## src/rtl/fg_trigger_responder.sv

```systemverilog
// Frame-grabber emulator for the calibration handshake.
// Emits a train of fg_signal pulses. For each frame it measures the latency
// from fg_signal to the returned trigger and the width of that trigger.
// It also keeps frame, timeout and early-trigger statistics.
`timescale 1ns/1ps
module fg_trigger_responder #(
    parameter int FG_PERIOD    = 1000,
    parameter int FG_PULSE_LEN = 10,
    parameter int TRIG_TIMEOUT = 2000000,
    parameter int CNT_W        = 32
) (
    input  logic             clock,
    input  logic             reset_signal,
    input  logic             start_signal,
    input  logic             stop_signal,
    input  logic [15:0]      frame_count,
    input  logic             trigger_in,
    output logic             fg_signal,
    output logic             busy,
    output logic             done,
    output logic [CNT_W-1:0] latency,
    output logic             latency_valid,
    output logic [CNT_W-1:0] trig_len,
    output logic [15:0]      frames_done,
    output logic [15:0]      timeout_count,
    output logic             early_err
);

    localparam logic [2:0] IDLE        = 3'd0;
    localparam logic [2:0] FG_PULSE    = 3'd1;
    localparam logic [2:0] WAIT_TRIG   = 3'd2;
    localparam logic [2:0] MEASURE_LEN = 3'd3;
    localparam logic [2:0] GAP         = 3'd4;

    localparam logic [CNT_W-1:0] CNT_ONE     = CNT_W'(1);
    localparam logic [CNT_W-1:0] CNT_MAX     = '1;
    localparam logic [CNT_W-1:0] PULSE_LAST  = CNT_W'(FG_PULSE_LEN - 1);
    localparam logic [CNT_W-1:0] PERIOD_LAST = CNT_W'(FG_PERIOD - 1);
    localparam logic [CNT_W-1:0] TIMEOUT     = CNT_W'(TRIG_TIMEOUT);

    logic [2:0]       state;
    logic [15:0]      frames_left;
    logic [CNT_W-1:0] period_cnt;
    logic [CNT_W-1:0] lat_cnt;
    logic [CNT_W-1:0] width_cnt;
    logic [CNT_W-1:0] width_inc;

    logic trig_meta, trig_sync, trig_hist;
    logic start_hist, stop_hist;
    logic trig_rise, trig_fall, start_rise, stop_rise;

    // Two-flop synchroniser on the returned trigger, plus history bits for all edge detectors.
    always_ff @(posedge clock or posedge reset_signal) begin
        if (reset_signal) begin
            trig_meta  <= 1'b0;
            trig_sync  <= 1'b0;
            trig_hist  <= 1'b0;
            start_hist <= 1'b0;
            stop_hist  <= 1'b0;
        end else begin
            trig_meta  <= trigger_in;
            trig_sync  <= trig_meta;
            trig_hist  <= trig_sync;
            start_hist <= start_signal;
            stop_hist  <= stop_signal;
        end
    end

    assign trig_rise  =  trig_sync & ~trig_hist;
    assign trig_fall  = ~trig_sync &  trig_hist;
    assign start_rise =  start_signal & ~start_hist;
    assign stop_rise  =  stop_signal  & ~stop_hist;

    // The cycle in which the rise is seen counts as the first high cycle of the trigger.
    assign width_inc = width_cnt + CNT_ONE;

    // Frame-train sequencer, measurement counters and statistics.
    always_ff @(posedge clock or posedge reset_signal) begin
        if (reset_signal) begin
            state         <= IDLE;
            fg_signal     <= 1'b0;
            busy          <= 1'b0;
            done          <= 1'b0;
            latency       <= '0;
            latency_valid <= 1'b0;
            trig_len      <= '0;
            frames_done   <= '0;
            timeout_count <= '0;
            early_err     <= 1'b0;
            frames_left   <= '0;
            period_cnt    <= '0;
            lat_cnt       <= '0;
            width_cnt     <= '0;
        end else begin
            // NOTE: non-blocking throughout; a later assignment in this block overrides these defaults, which makes the pulses one cycle long.
            done          <= 1'b0;
            latency_valid <= 1'b0;
            if (period_cnt != CNT_MAX) period_cnt <= period_cnt + CNT_ONE;
            if (lat_cnt < TIMEOUT)     lat_cnt    <= lat_cnt + CNT_ONE;

            if (stop_rise && state != IDLE) begin
                // Abort: statistics stay as they are.
                state     <= IDLE;
                fg_signal <= 1'b0;
                busy      <= 1'b0;
                done      <= 1'b1;
            end else begin
                case (state)
                    IDLE: begin
                        if (start_rise && !stop_rise) begin
                            if (frame_count != 16'd0) begin
                                frames_left   <= frame_count;
                                frames_done   <= '0;
                                timeout_count <= '0;
                                early_err     <= 1'b0;
                                period_cnt    <= '0;
                                lat_cnt       <= '0;
                                fg_signal     <= 1'b1;
                                busy          <= 1'b1;
                                state         <= FG_PULSE;
                            end else begin
                                done <= 1'b1;
                            end
                        end
                    end
                    FG_PULSE: begin
                        if (trig_rise) early_err <= 1'b1;
                        if (period_cnt >= PULSE_LAST) begin
                            fg_signal <= 1'b0;
                            state     <= WAIT_TRIG;
                        end
                    end
                    WAIT_TRIG: begin
                        if (trig_rise) begin
                            latency       <= lat_cnt;
                            latency_valid <= 1'b1;
                            width_cnt     <= '0;
                            state         <= MEASURE_LEN;
                        end else if (lat_cnt >= TIMEOUT) begin
                            if (timeout_count != 16'hFFFF) timeout_count <= timeout_count + 16'd1;
                            state <= GAP;
                        end
                    end
                    MEASURE_LEN: begin
                        if (trig_fall || width_inc >= TIMEOUT) begin
                            trig_len <= width_inc;
                            state    <= GAP;
                        end else begin
                            width_cnt <= width_inc;
                        end
                    end
                    GAP: begin
                        // An overrunning measurement leaves period_cnt past the end, so GAP exits at once.
                        if (period_cnt >= PERIOD_LAST) begin
                            if (frames_done != 16'hFFFF) frames_done <= frames_done + 16'd1;
                            frames_left <= frames_left - 16'd1;
                            if (frames_left == 16'd1) begin
                                busy  <= 1'b0;
                                done  <= 1'b1;
                                state <= IDLE;
                            end else begin
                                period_cnt <= '0;
                                lat_cnt    <= '0;
                                fg_signal  <= 1'b1;
                                state      <= FG_PULSE;
                            end
                        end
                    end
                    default: begin
                        fg_signal <= 1'b0;
                        busy      <= 1'b0;
                        state     <= IDLE;
                    end
                endcase
            end
        end
    end

endmodule

```

## config.mk

```make
export PLATFORM = ihp-sg13g2
export DESIGN_NAME = fg_trigger_responder
export DESIGN_NICKNAME = d
export VERILOG_FILES = /design/src/rtl/fg_trigger_responder.sv
export SDC_FILE = /design/constraint.sdc
export NUM_CORES = 1
export LEC_CHECK = 0
export BUFFER_PORTS_ARGS = -buffer_cell sg13g2_buf_4
export CAP_MARGIN = 5
export CORE_UTILIZATION = 55
export DETAILED_ROUTE_END_ITERATION = 12
export PLACE_DENSITY = 0.76
export SYNTH_ARGS = -nofsm -noshare
export SYNTH_HDL_FRONTEND = slang
export SYNTH_SLANG_ARGS = --single-unit
```

## constraint.sdc

```tcl
create_clock -name clock -period 6.1 [get_ports clock]
set_input_delay 1.525 -clock clock [delete_from_list [all_inputs] [get_ports clock]]
set_output_delay 1.525 -clock clock [all_outputs]
set_load 0.01 [all_outputs]
```

==> metrics.txt, run 1 <==
RSZ-0062 raised after global routing no; Design Power 3.96 mW; # Taps 0; Logic pwr share between 10% and 20%; share of cells above drive strength 1 approximately an eighth; WHS Path Cells 0; final setup vio count 0; Core Area 36500 um^2; clock sink count roughly 220; Worst Path Required 6.27 ns; max incr delay on CP 0.28 ns; Psw 0.846 mW; Clock Latency Late Sink ~0.30 ns; Die Height 229 um; critical path cell sequence buf_4 > nor4_1 > nand4_1 > a21o_1 > and2_1 > nand2_1 > buf_1 > buf_1 > o21ai_1 > o21ai_1; hold path startpoint trig_meta; switching part of the total 21.3%; peak supply drop 2210 uV; WL/cell 25.9 um; GRT Overall Usage 8.71%; synthesized area 20600 um^2; Total Neg Setup Slack 0 ns; Vias 8607; Synth Warn # 1; Metal4 WL 748 um; Antenna Nets Post-Route 0; Die ar. 52300 um^2; worst hold path class flip-flop to flip-flop; fin crit share 48.2%; CTS Hold Bufs 0; H-tree depth 2; Synth Register Bits between 200 and 250; Worst path slowest cell nand4_1; initial antenna violation count 0; Antenna Cells 0; Rows 50; R2R setup slack approximately 3.7 ns; Pwr Density 170 nW/um^2; FF-to-FF path depth 9; Final Hold Vio Count 0; CP delay by family, top simple AND/OR/NAND/NOR gates; Buf+Inv Stages, Crit Path 3; status finished clean; placer congestion estimate just over 0.5; count of cell types in the netlist 36; Period minus WS final about 2.9 ns; post-synthesis net count 1208; setup bufs post-CTS 0; P_int 3.12 mW; pins over their fanout limit 0; Lkg Pwr 983 nW; drt first pass iters 4; Worst Path Arrival 3.11 ns; Clock Root Buffer buf_8; sequential fraction of the synthesis area 52.5%; Syn Inst Count approximately 1.2k; Routed WL roughly 34 mm; Final #Nets 1353; grt ovf 0; largest area contributor in the netlist dfrbpq_1; worst-margin pin slew about 0.47 ns; WL Metal3 14.8 mm; largest net degree at the start of global routing 9; Clock transition at path regs 0.03 ns; Iter 0 DRT Violations 327; final slew viol count 0; CTS buffer count 33; wire length on Metal2 18.9 mm; starting density of the core 56.5%; Port Buffer Count 121; global-route wire length before repair 55.6 mm; Post-Route Skew 0.00804 ns; max cap viols 0; area grow syn2layout 13.1%; top cell type's share of synthesized area 52.5%; Hold Path End trig_sync; post-cts sizing count 0; Slew headroom 81.3%; achievable clock frequency 340 MHz; Die W 229 um; deepest clock path buffer count 3; Remaining DRCs 0; Crit. End Element flip-flop; CP Launch Type primary input; FF-to-FF End trig_len[14]; Clk pwr share 28.6%; CP Class primary input to flip-flop; I/O pin count 122; Avg Inst Size Synth 17.4 um^2; Seq pwr share 55.9%; Synth area leaders dfrbpq_1, o21ai_1, mux2_1; reg2reg start width_cnt[0]; vias per cell 6.47; vias in the first global route ~8.7k; Detailed Place HPWL 26.4 mm; CTS tree done; crit-path max FO 8
## worst register-to-register path, stage by stage, from the launching register on
cell and delay [ns]:
dfrbpq_1 0.27, nand4_1 0.39, nor4_1 0.27, a21oi_1 0.15, o21ai_1 0.19, nand3b_1 0.34
buf_1 0.22, buf_1 0.17, buf_1 0.16, mux2_1 0.15
## cells by family (layout without fill, tap and decap cells)
group,Yosys count,count (layout),synth area share (%)
mux,42,42,3.70
xor+xnor,71,71,5.00
buf+inv,143,287,6.56
compound gates,246,246,11.3
flops,221,221,52.5
simple gates,464,464,20.9
## per-layer routing
metal | up-vias | share of wire, % | GRT usage, %
Metal1 | 4578 | - | -
Metal4 | 0 | 2.2 | 0.125
Metal5 | - | 0 | 0
Metal3 | 143 | 43 | 13.4
Metal2 | 3886 | 55 | 22.2
## cell usage after synthesis (all sizes together)
master and instances:
dfrbpq 221, o21ai 147, buf 108, nand2 96, a21oi 68, nor2 66
nand3 52, and2 44, mux2 42, nand4 42, xnor2 42, inv 35
nor2b 34, nor3 33, xor2 29, nor4 28, a21o 17, and3 15
nand2b 15, and4 13, a22oi 10, or2 10, or4 9, nand3b 5
a221oi 4, or3 2
## sequential cells by signal, summed over array words and instances, names as in the netlist
register / flops
busy: 1
done: 1
early_err: 1
fg_signal: 1
frames_done: 16
frames_left: 16
lat_cnt: 32
latency: 32
latency_valid: 1
period_cnt: 32
start_hist: 1
state: 3
stop_hist: 1
timeout_count: 16
trig_hist: 1
trig_len: 32
trig_meta: 1
trig_sync: 1
width_cnt: 32
## final cells by class
| cell class | instances | area, um^2 |
|---|---|---|
| Sequential cell | 221 | 10800 |
| Timing Repair Buffer | 218 | 2460 |
| Multi-Input combinational cell | 823 | 8440 |
| Inverter | 35 | 191 |
| Fill cell | 1750 | 13100 |
| Clock buffer | 34 | 1410 |
## placed cells by master (no fill, tap or decap), types with 4 or more instances in the layout
cell / instances
nor3_1: 31
xor2_1: 29
or2_1: 9
nand2_1: 96
o21ai_1: 147
and2_1: 44
a221oi_1: 4
buf_8: 6
dfrbpq_1: 221
nand2b_1: 15
buf_16: 28
nor2b_1: 34
inv_1: 35
and4_1: 13
nor4_2: 4
a21oi_1: 67
a21o_1: 17
nor2_1: 65
a22oi_1: 10
nor4_1: 24
nand4_1: 42
nand3_1: 52
mux2_1: 42
xnor2_1: 42
nand3b_1: 5
and3_1: 15
or4_1: 8
buf_1: 97
buf_4: 121
## metrics by stage
step / hold slack, ns / std cells / area (um^2) / setup slack (ns) / util [%]
after floorplan: 0.184 / 1187 / 20600 / 0.626 / -
after global placement: 0.184 / 1297 / 21900 / 2.96 / 60.1
after detailed placement: 0.188 / 1297 / 21900 / 2.88 / 60.1
after CTS: 0.196 / 1331 / 23300 / 3.21 / 64.0
after global routing: 0.201 / 1331 / 23300 / 3.06 / 64.0
final: 0.195 / 1331 / 23300 / 3.16 / 64.0
## how the worst max path moves through the flow
stage | startpoint | to | depth (start not counted)
floorplan | reset_signal | busy | 1
global placement | frame_count[6] | frames_left[6] | 10
detailed placement | frame_count[6] | frames_left[3] | 10
CTS | frame_count[6] | frames_left[3] | 10
global route | frame_count[6] | frames_left[3] | 10
finish | frame_count[6] | frames_left[0] | 10
## power by group through the flow
stage          clock network, mW  registers (mW)  logic, mW
2_1_floorplan                  0            2.23      0.468
3_3_place_gp                   0            2.23      0.602
3_5_place_dp                   0            2.23      0.613
4_1_cts                     1.15            2.21      0.615
5_1_grt                     1.20            2.23      0.679
6_report                    1.13            2.21      0.617
Note: power is estimated with default switching activity, not from simulation.
==> run 2, diff against run 1 <==
==> constraint.sdc (replaced) <==
create_clock -name clock -period 3 [get_ports clock]
set_input_delay 0.75 -clock clock [delete_from_list [all_inputs] [get_ports clock]]
set_output_delay 0.75 -clock clock [all_outputs]
set_load 0.01 [all_outputs]
==> run 2 against run 1 <==
Non-clock buffer count rose by 9. First-iteration DRC count rose by 39%. Clock power rose by 100%. Core utilization rose by 0.24 points. Largest cell class unchanged. Wire length rose by 2.1%. Sequential power rose by 100%. Flip-flop and latch count did not move. Critical endpoint is now trig_len[1]. Clock-buffer cell count did not move. Total power rose by 100%. Combinational power rose by 110%.
==> metrics.txt, run 2 (synthesis results as in run 1) <==
Final Hold Vio Count 0 (unchanged); most used cell, CP buf_1; Clock Latency Late Sink 0.30 ns (about the same); max incr delay on CP 0.34 ns (was 0.28 ns); FF-to-FF End trig_len[1] (was trig_len[14]); grt ovf 0 (unchanged); final setup vio count 0 (unchanged); RSZ-0062 raised after global routing no (unchanged); CP delay by family, top simple AND/OR/NAND/NOR gates (unchanged); WL Metal3 14.9 mm (was 14.8 mm); Die Height 229 um (unchanged); Clock transition at path regs 0.03 ns (about the same); Routed WL 35.2 mm (was 34.4 mm); Metal4 WL 638 um (was 748 um); max cap viols 0 (unchanged); placer congestion estimate 0.509 (was 0.506); critical path cell sequence nand4_1 > or4_2 > nor4_1 > o21ai_1 > nand3b_1 > buf_1 > buf_1 > buf_1 > nand2_1 > o21ai_1 (was buf_4 > nor4_1 > nand4_1 > a21o_1 > and2_1 > nand2_1 > buf_1 > buf_1 > o21ai_1 > o21ai_1); R2R setup slack 0.72 ns (was 3.68 ns); CP Launch Type flip-flop (was primary input); Crit. End Element flip-flop (unchanged); Iter 0 DRT Violations 456 (was 327); worst-margin pin slew 0.417 ns (was 0.468 ns); FF-to-FF path depth 10 (was 9); CP Class flip-flop to flip-flop (was primary input to flip-flop); Psw 1.73 mW (was 0.846 mW); commonest non-fill, non-tap cells in the layout dfrbpq_1, o21ai_1, buf_4 (unchanged); Worst Path Required 3.16 ns (was 6.27 ns); largest net degree at the start of global routing 9 (unchanged); Antenna Nets Post-Route 0 (unchanged); post-cts sizing count 0 (unchanged); pins over their fanout limit 0 (unchanged); achievable clock frequency 439 MHz; initial antenna violation count 0 (unchanged); end point of the critical path trig_len[1] (was frames_left[0]); Global Route Metal3 Usage 13.4% (about the same); Detailed Place HPWL 27.1 mm (was 26.4 mm); Worst Path Arrival 2.44 ns (was 3.11 ns); Lkg Pwr 976 nW (was 983 nW); Logic pwr share 16.0% (was 15.6%); Period minus WS final 2.28 ns; routing usage on Metal2 23.3% (was 22.2%); Worst path slowest cell or4_2 (was nand4_1); Clock Root Buffer buf_8 (unchanged); Seq pwr share 55.6% (was 55.9%); drt first pass iters 4 (unchanged); switching part of the total 21.4% (was 21.3%); WL/cell 26.2 um (was 25.9 um); Die ar. 52300 um^2 (unchanged); deepest clock path buffer count 3 (unchanged); Metal4 global-route usage 0% (was 0.125%); CTS Hold Bufs 0 (unchanged); Total Neg Setup Slack 0 ns (unchanged); Antenna Cells 0 (unchanged); most common cell after layout, fill and taps aside dfrbpq_1 (unchanged); Die W 229 um (unchanged); Vias 8782 (was 8607); P_int 6.36 mW (was 3.12 mW); Buf+Inv Stages, Crit Path 3 (unchanged); placed cells 1306 (was 1297); Remaining DRCs 0 (unchanged); area grow syn2layout 13.6% (was 13.1%); setup bufs post-CTS 0 (unchanged); vias per cell 6.55 (was 6.47); CTS buffer count 33 (unchanged); Clk pwr share 28.5% (was 28.6%); Port Buffer Count 121 (unchanged); Pwr Density 346 nW/um^2 (was 170 nW/um^2); wire length on Metal2 19.6 mm (was 18.9 mm); Final #Nets 1362 (was 1353); Core Area 36500 um^2 (unchanged); status finished clean (unchanged); gr busiest metal Metal2 (unchanged); CP Depth 10 (unchanged); CTS tree done (unchanged); CP Launch Point width_cnt[9] (was frame_count[6]); Post-Route Skew 0.0108 ns (was 0.00804 ns); crit-path max FO 8 (unchanged); GRT Overall Usage 8.93% (was 8.71%); share of cells above drive strength 1 12.7% (was 12.4%); worst hold path class flip-flop to flip-flop (unchanged); reg2reg start width_cnt[9] (was width_cnt[0]); clock sink count 221 (unchanged); Final Non-Filler Cells 1340 (was 1331); peak supply drop 6080 uV (was 2210 uV); vias in the first global route 8826 (was 8721); I/O pin count 122 (unchanged); global-route wire length before repair 57.4 mm (was 55.6 mm); Slew headroom 83.4% (was 81.3%); fin crit share around three quarters; final slew viol count 0 (unchanged); Rows 50 (unchanged); # Taps 0 (unchanged); H-tree depth 2 (unchanged); starting density of the core 56.5% (unchanged)
[run 2: cell types whose count changed in the layout (fill, tap and decap cells not counted), sizes merged]
cell  previous run  this run
buf            252       261
[run 2: final cells by class]
cell class | instances | area, um^2
clock buffers | 34 | 1410
fillers | 1771 | 13100
inverters | 35 | 192
multi-input cells | 823 | 8440
flip-flops and latches | 221 | 10800
repair buffers | 227 | 2550
[run 2: worst min path at each step]
stage | from | endpoint | slack, ns | cells past startpoint
after floorplan | trig_meta | trig_sync | 0.18 | 0
after global placement | trig_meta | trig_sync | 0.19 | 0
after detailed placement | trig_meta | trig_sync | 0.19 | 0
after CTS | trig_meta | trig_sync | 0.19 | 0
after global routing | trig_meta | trig_sync | 0.20 | 0
final | trig_meta | trig_sync | 0.19 | 0
[run 2: metrics by stage]
stage | utilization (%) | worst slack, ns | hold slack, ns | instance area (um^2) | power [mW]
4_1_cts | 64.2 | 0.756 | 0.195 | 23400 | 8.11
6_report | 64.2 | 0.722 | 0.193 | 23400 | 8.09
3_5_place_dp | 60.3 | 0.616 | 0.187 | 22000 | 5.81
3_3_place_gp | 60.3 | 0.666 | 0.186 | 22000 | 5.78
2_1_floorplan | - | 0.145 | 0.184 | 20600 | 5.45
5_1_grt | 64.2 | 0.481 | 0.199 | 23400 | 8.38
[run 2: metal layers]
| layer | up-vias | share of wire (%) |
|---|---|---|
| Metal5 | - | 0 |
| Metal4 | 0 | 1.8 |
| Metal3 | 139 | 42 |
| Metal2 | 4044 | 56 |
| Metal1 | 4599 | - |
[run 2: power by group through the flow]
stage | Clock, mW | Sequential (mW) | Combinational, mW
final | 2.30 | 4.50 | 1.29
after global routing | 2.43 | 4.52 | 1.44
after CTS | 2.32 | 4.50 | 1.29
after detailed placement | 0 | 4.53 | 1.28
after global placement | 0 | 4.52 | 1.26
after floorplan | 0 | 4.50 | 0.951
==> run 3, diff against run 2 <==
==> constraint.sdc (replaced) <==
create_clock -name clock -period 2.15 [get_ports clock]
set_input_delay 0.5375 -clock clock [delete_from_list [all_inputs] [get_ports clock]]
set_output_delay 0.5375 -clock clock [all_outputs]
set_load 0.01 [all_outputs]
==> run 3 against run 2 <==
Total power up 40%. Critical path type unchanged. Non-clock buffer count is 14 higher. Combinational power grew 43%. Setup slack lost 0.62 ns. Critical endpoint is now trig_len[28]. Register-to-register slack worse by 0.62 ns. Die area stayed put. Worst hold slack better by 0.016 ns. First-iteration DRC count fell by 7.5%. Final cell count up 1.0%. Fmax is 11% higher. Highest routed layer unchanged. Core utilization rose by 0.45 points.
==> metrics.txt, run 3 (synthesis results as in run 1) <==
Clock Root Buffer buf_8 (unchanged); Die W 229 um (unchanged); WHS 0.209 ns (was 0.193 ns); Core Area 36500 um^2 (unchanged); FF-to-FF path depth 9 (was 10); Final Non-Filler Cells 1354 (was 1340); GRT Overall Usage 8.98% (was 8.93%); Clock Latency Late Sink 0.31 ns (was 0.30 ns); global-route wire length before repair 57.3 mm (was 57.4 mm); Crit. End Element flip-flop (unchanged); Iter 0 DRT Violations 422 (was 456); CP Class flip-flop to flip-flop (unchanged); grt ovf 0 (unchanged); Worst Path Arrival 2.23 ns (was 2.44 ns); Worst Path Required 2.33 ns (was 3.16 ns); Logic pwr share 16.2% (was 16.0%); clock sink count 221 (unchanged); Seq pwr share 55.5% (was 55.6%); status finished clean (unchanged); Vias 8784 (was 8782); most common cell after layout, fill and taps aside dfrbpq_1 (unchanged); register area 10800 um^2 (unchanged); share of cells above drive strength 1 13.6% (was 12.7%); Total Neg Setup Slack 0 ns (unchanged); final setup vio count 0 (unchanged); max cap viols 0 (unchanged); fin crit share 95.0% (was 75.9%); reg2reg start width_cnt[8] (was width_cnt[9]); Hold Path End trig_sync (unchanged); placed cells 1317 (was 1306); switching part of the total 21.3% (was 21.4%); Remaining DRCs 0 (unchanged); hold path startpoint trig_meta (unchanged); worst hold path class flip-flop to flip-flop (unchanged); vias in the first global route 8787 (was 8826); P_int 8.90 mW (was 6.36 mW); worst setup margin 0.107 ns (was 0.722 ns); Port Buffer Count 121 (unchanged); achievable clock frequency 489 MHz (was 439 MHz); post-cts sizing count 0 (unchanged); starting density of the core 56.5% (unchanged); fillers 1805 (was 1771); H-tree depth 2 (unchanged); placer congestion estimate 0.515 (was 0.509); Final #Nets 1376 (was 1362); I/O pin count 122 (unchanged); Lkg Pwr 958 nW (was 976 nW); CTS tree done (unchanged); crit-path max FO 7 (was 8); Cell Area, Placed 22100 um^2 (was 22000 um^2); commonest non-fill, non-tap cells in the layout dfrbpq_1, o21ai_1, buf_4 (unchanged); Antenna Nets Post-Route 0 (unchanged); Period minus WS final 2.04 ns (was 2.28 ns); Rows 50 (unchanged); Antenna Cells 0 (unchanged); Slew headroom 80.7% (was 83.4%); Pwr Density 480 nW/um^2 (was 346 nW/um^2); R2R setup slack 0.11 ns (was 0.72 ns); largest net degree at the start of global routing 9 (unchanged); Routed WL 35.6 mm (was 35.2 mm); CP Launch Type flip-flop (unchanged); Die Height 229 um (unchanged); Psw 2.41 mW (was 1.73 mW); WHS Path Cells 0 (unchanged); drt first pass iters 5 (was 4); peak supply drop 7470 uV (was 6080 uV); pins over their fanout limit 0 (unchanged); vias per cell 6.49 (was 6.55); Clk pwr share 28.3% (was 28.5%); CTS buffer count 33 (unchanged); final slew viol count 0 (unchanged); pre-CTS setup slack 0.137 ns (was 0.616 ns); Final Util 64.7% (was 64.2%); WL/cell 26.3 um (was 26.2 um); Clock transition at path regs 0.03 ns (about the same); FF-to-FF End trig_len[28] (was trig_len[1]); Die ar. 52300 um^2 (unchanged); Detailed Place HPWL 27.2 mm (was 27.1 mm); Final Hold Vio Count 0 (unchanged); deepest clock path buffer count 3 (unchanged); initial antenna violation count 0 (unchanged); Post-Route Skew 0.0132 ns (was 0.0108 ns); area of the multi-input gates 8440 um^2 (unchanged); worst-margin pin slew 0.483 ns (was 0.417 ns); Finished Cell Area 23600 um^2 (was 23400 um^2); Design Power 11.3 mW (was 8.09 mW); area grow syn2layout 14.4% (was 13.6%); # Taps 0 (unchanged)
run 3: cell types whose count changed in the layout (fill, tap and decap cells not counted):
cell / before / now
buf_4: 121 / 122
buf_8: 7 / 9
buf_2: 3 / 14
inv_4: 0 / 1
inv_2: 1 / 0
run 3: layout make-up:
class                      count  share of cell area [%]
clock buffer                  34                    5.99
inverter                      35                   0.831
multi-input combinational    823                    35.8
sequential                   221                    45.9
timing repair buffer         241                    11.5
run 3: repair_timing:
action	4_1_cts	5_1_grt
hold buffers	0	0
setup endpoints to repair	0	12
setup buffers	0	3
run 3: worst max path at each step:
stage	from	to	slack, ns
2_1_floorplan	frame_count[6]	frames_done[1]	0.42
3_3_place_gp	width_cnt[9]	width_cnt[5]	0.20
3_5_place_dp	frame_count[10]	frames_left[10]	0.14
4_1_cts	width_cnt[9]	width_cnt[5]	0.16
5_1_grt	width_cnt[9]	trig_len[27]	-0.03
6_report	width_cnt[8]	trig_len[28]	0.11
run 3: worst max-delay path, stage by stage, from the launching register on:
cell and delay (ns):
dfrbpq_1 0.24, nand4_1 0.29, or4_2 0.34, nor4_1 0.23, o21ai_1 0.19, nand3b_1 0.09, buf_4 0.12, buf_1 0.07
buf_1 0.16, mux2_1 0.19
run 3: power groups by stage:
stage	Clock [mW]	Combinational (mW)	Sequential, mW
5_1_grt	3.39	2.03	6.31
6_report	3.20	1.84	6.28
2_1_floorplan	0	1.33	6.26
3_3_place_gp	0	1.78	6.31
4_1_cts	3.24	1.84	6.28
3_5_place_dp	0	1.83	6.32
run 3: per-layer routing:
| metal | routed length [um] | up-vias | part of all wire (%) | global-route usage, % |
|---|---|---|---|---|
| Metal1 | - | 4627 | - | - |
| Metal4 | 958 | 0 | 2.7 | 0.00836 |
| Metal2 | 19400 | 3981 | 55 | 23.1 |
| Metal5 | 0 | - | 0 | 0 |
| Metal3 | 15200 | 176 | 43 | 13.7 |
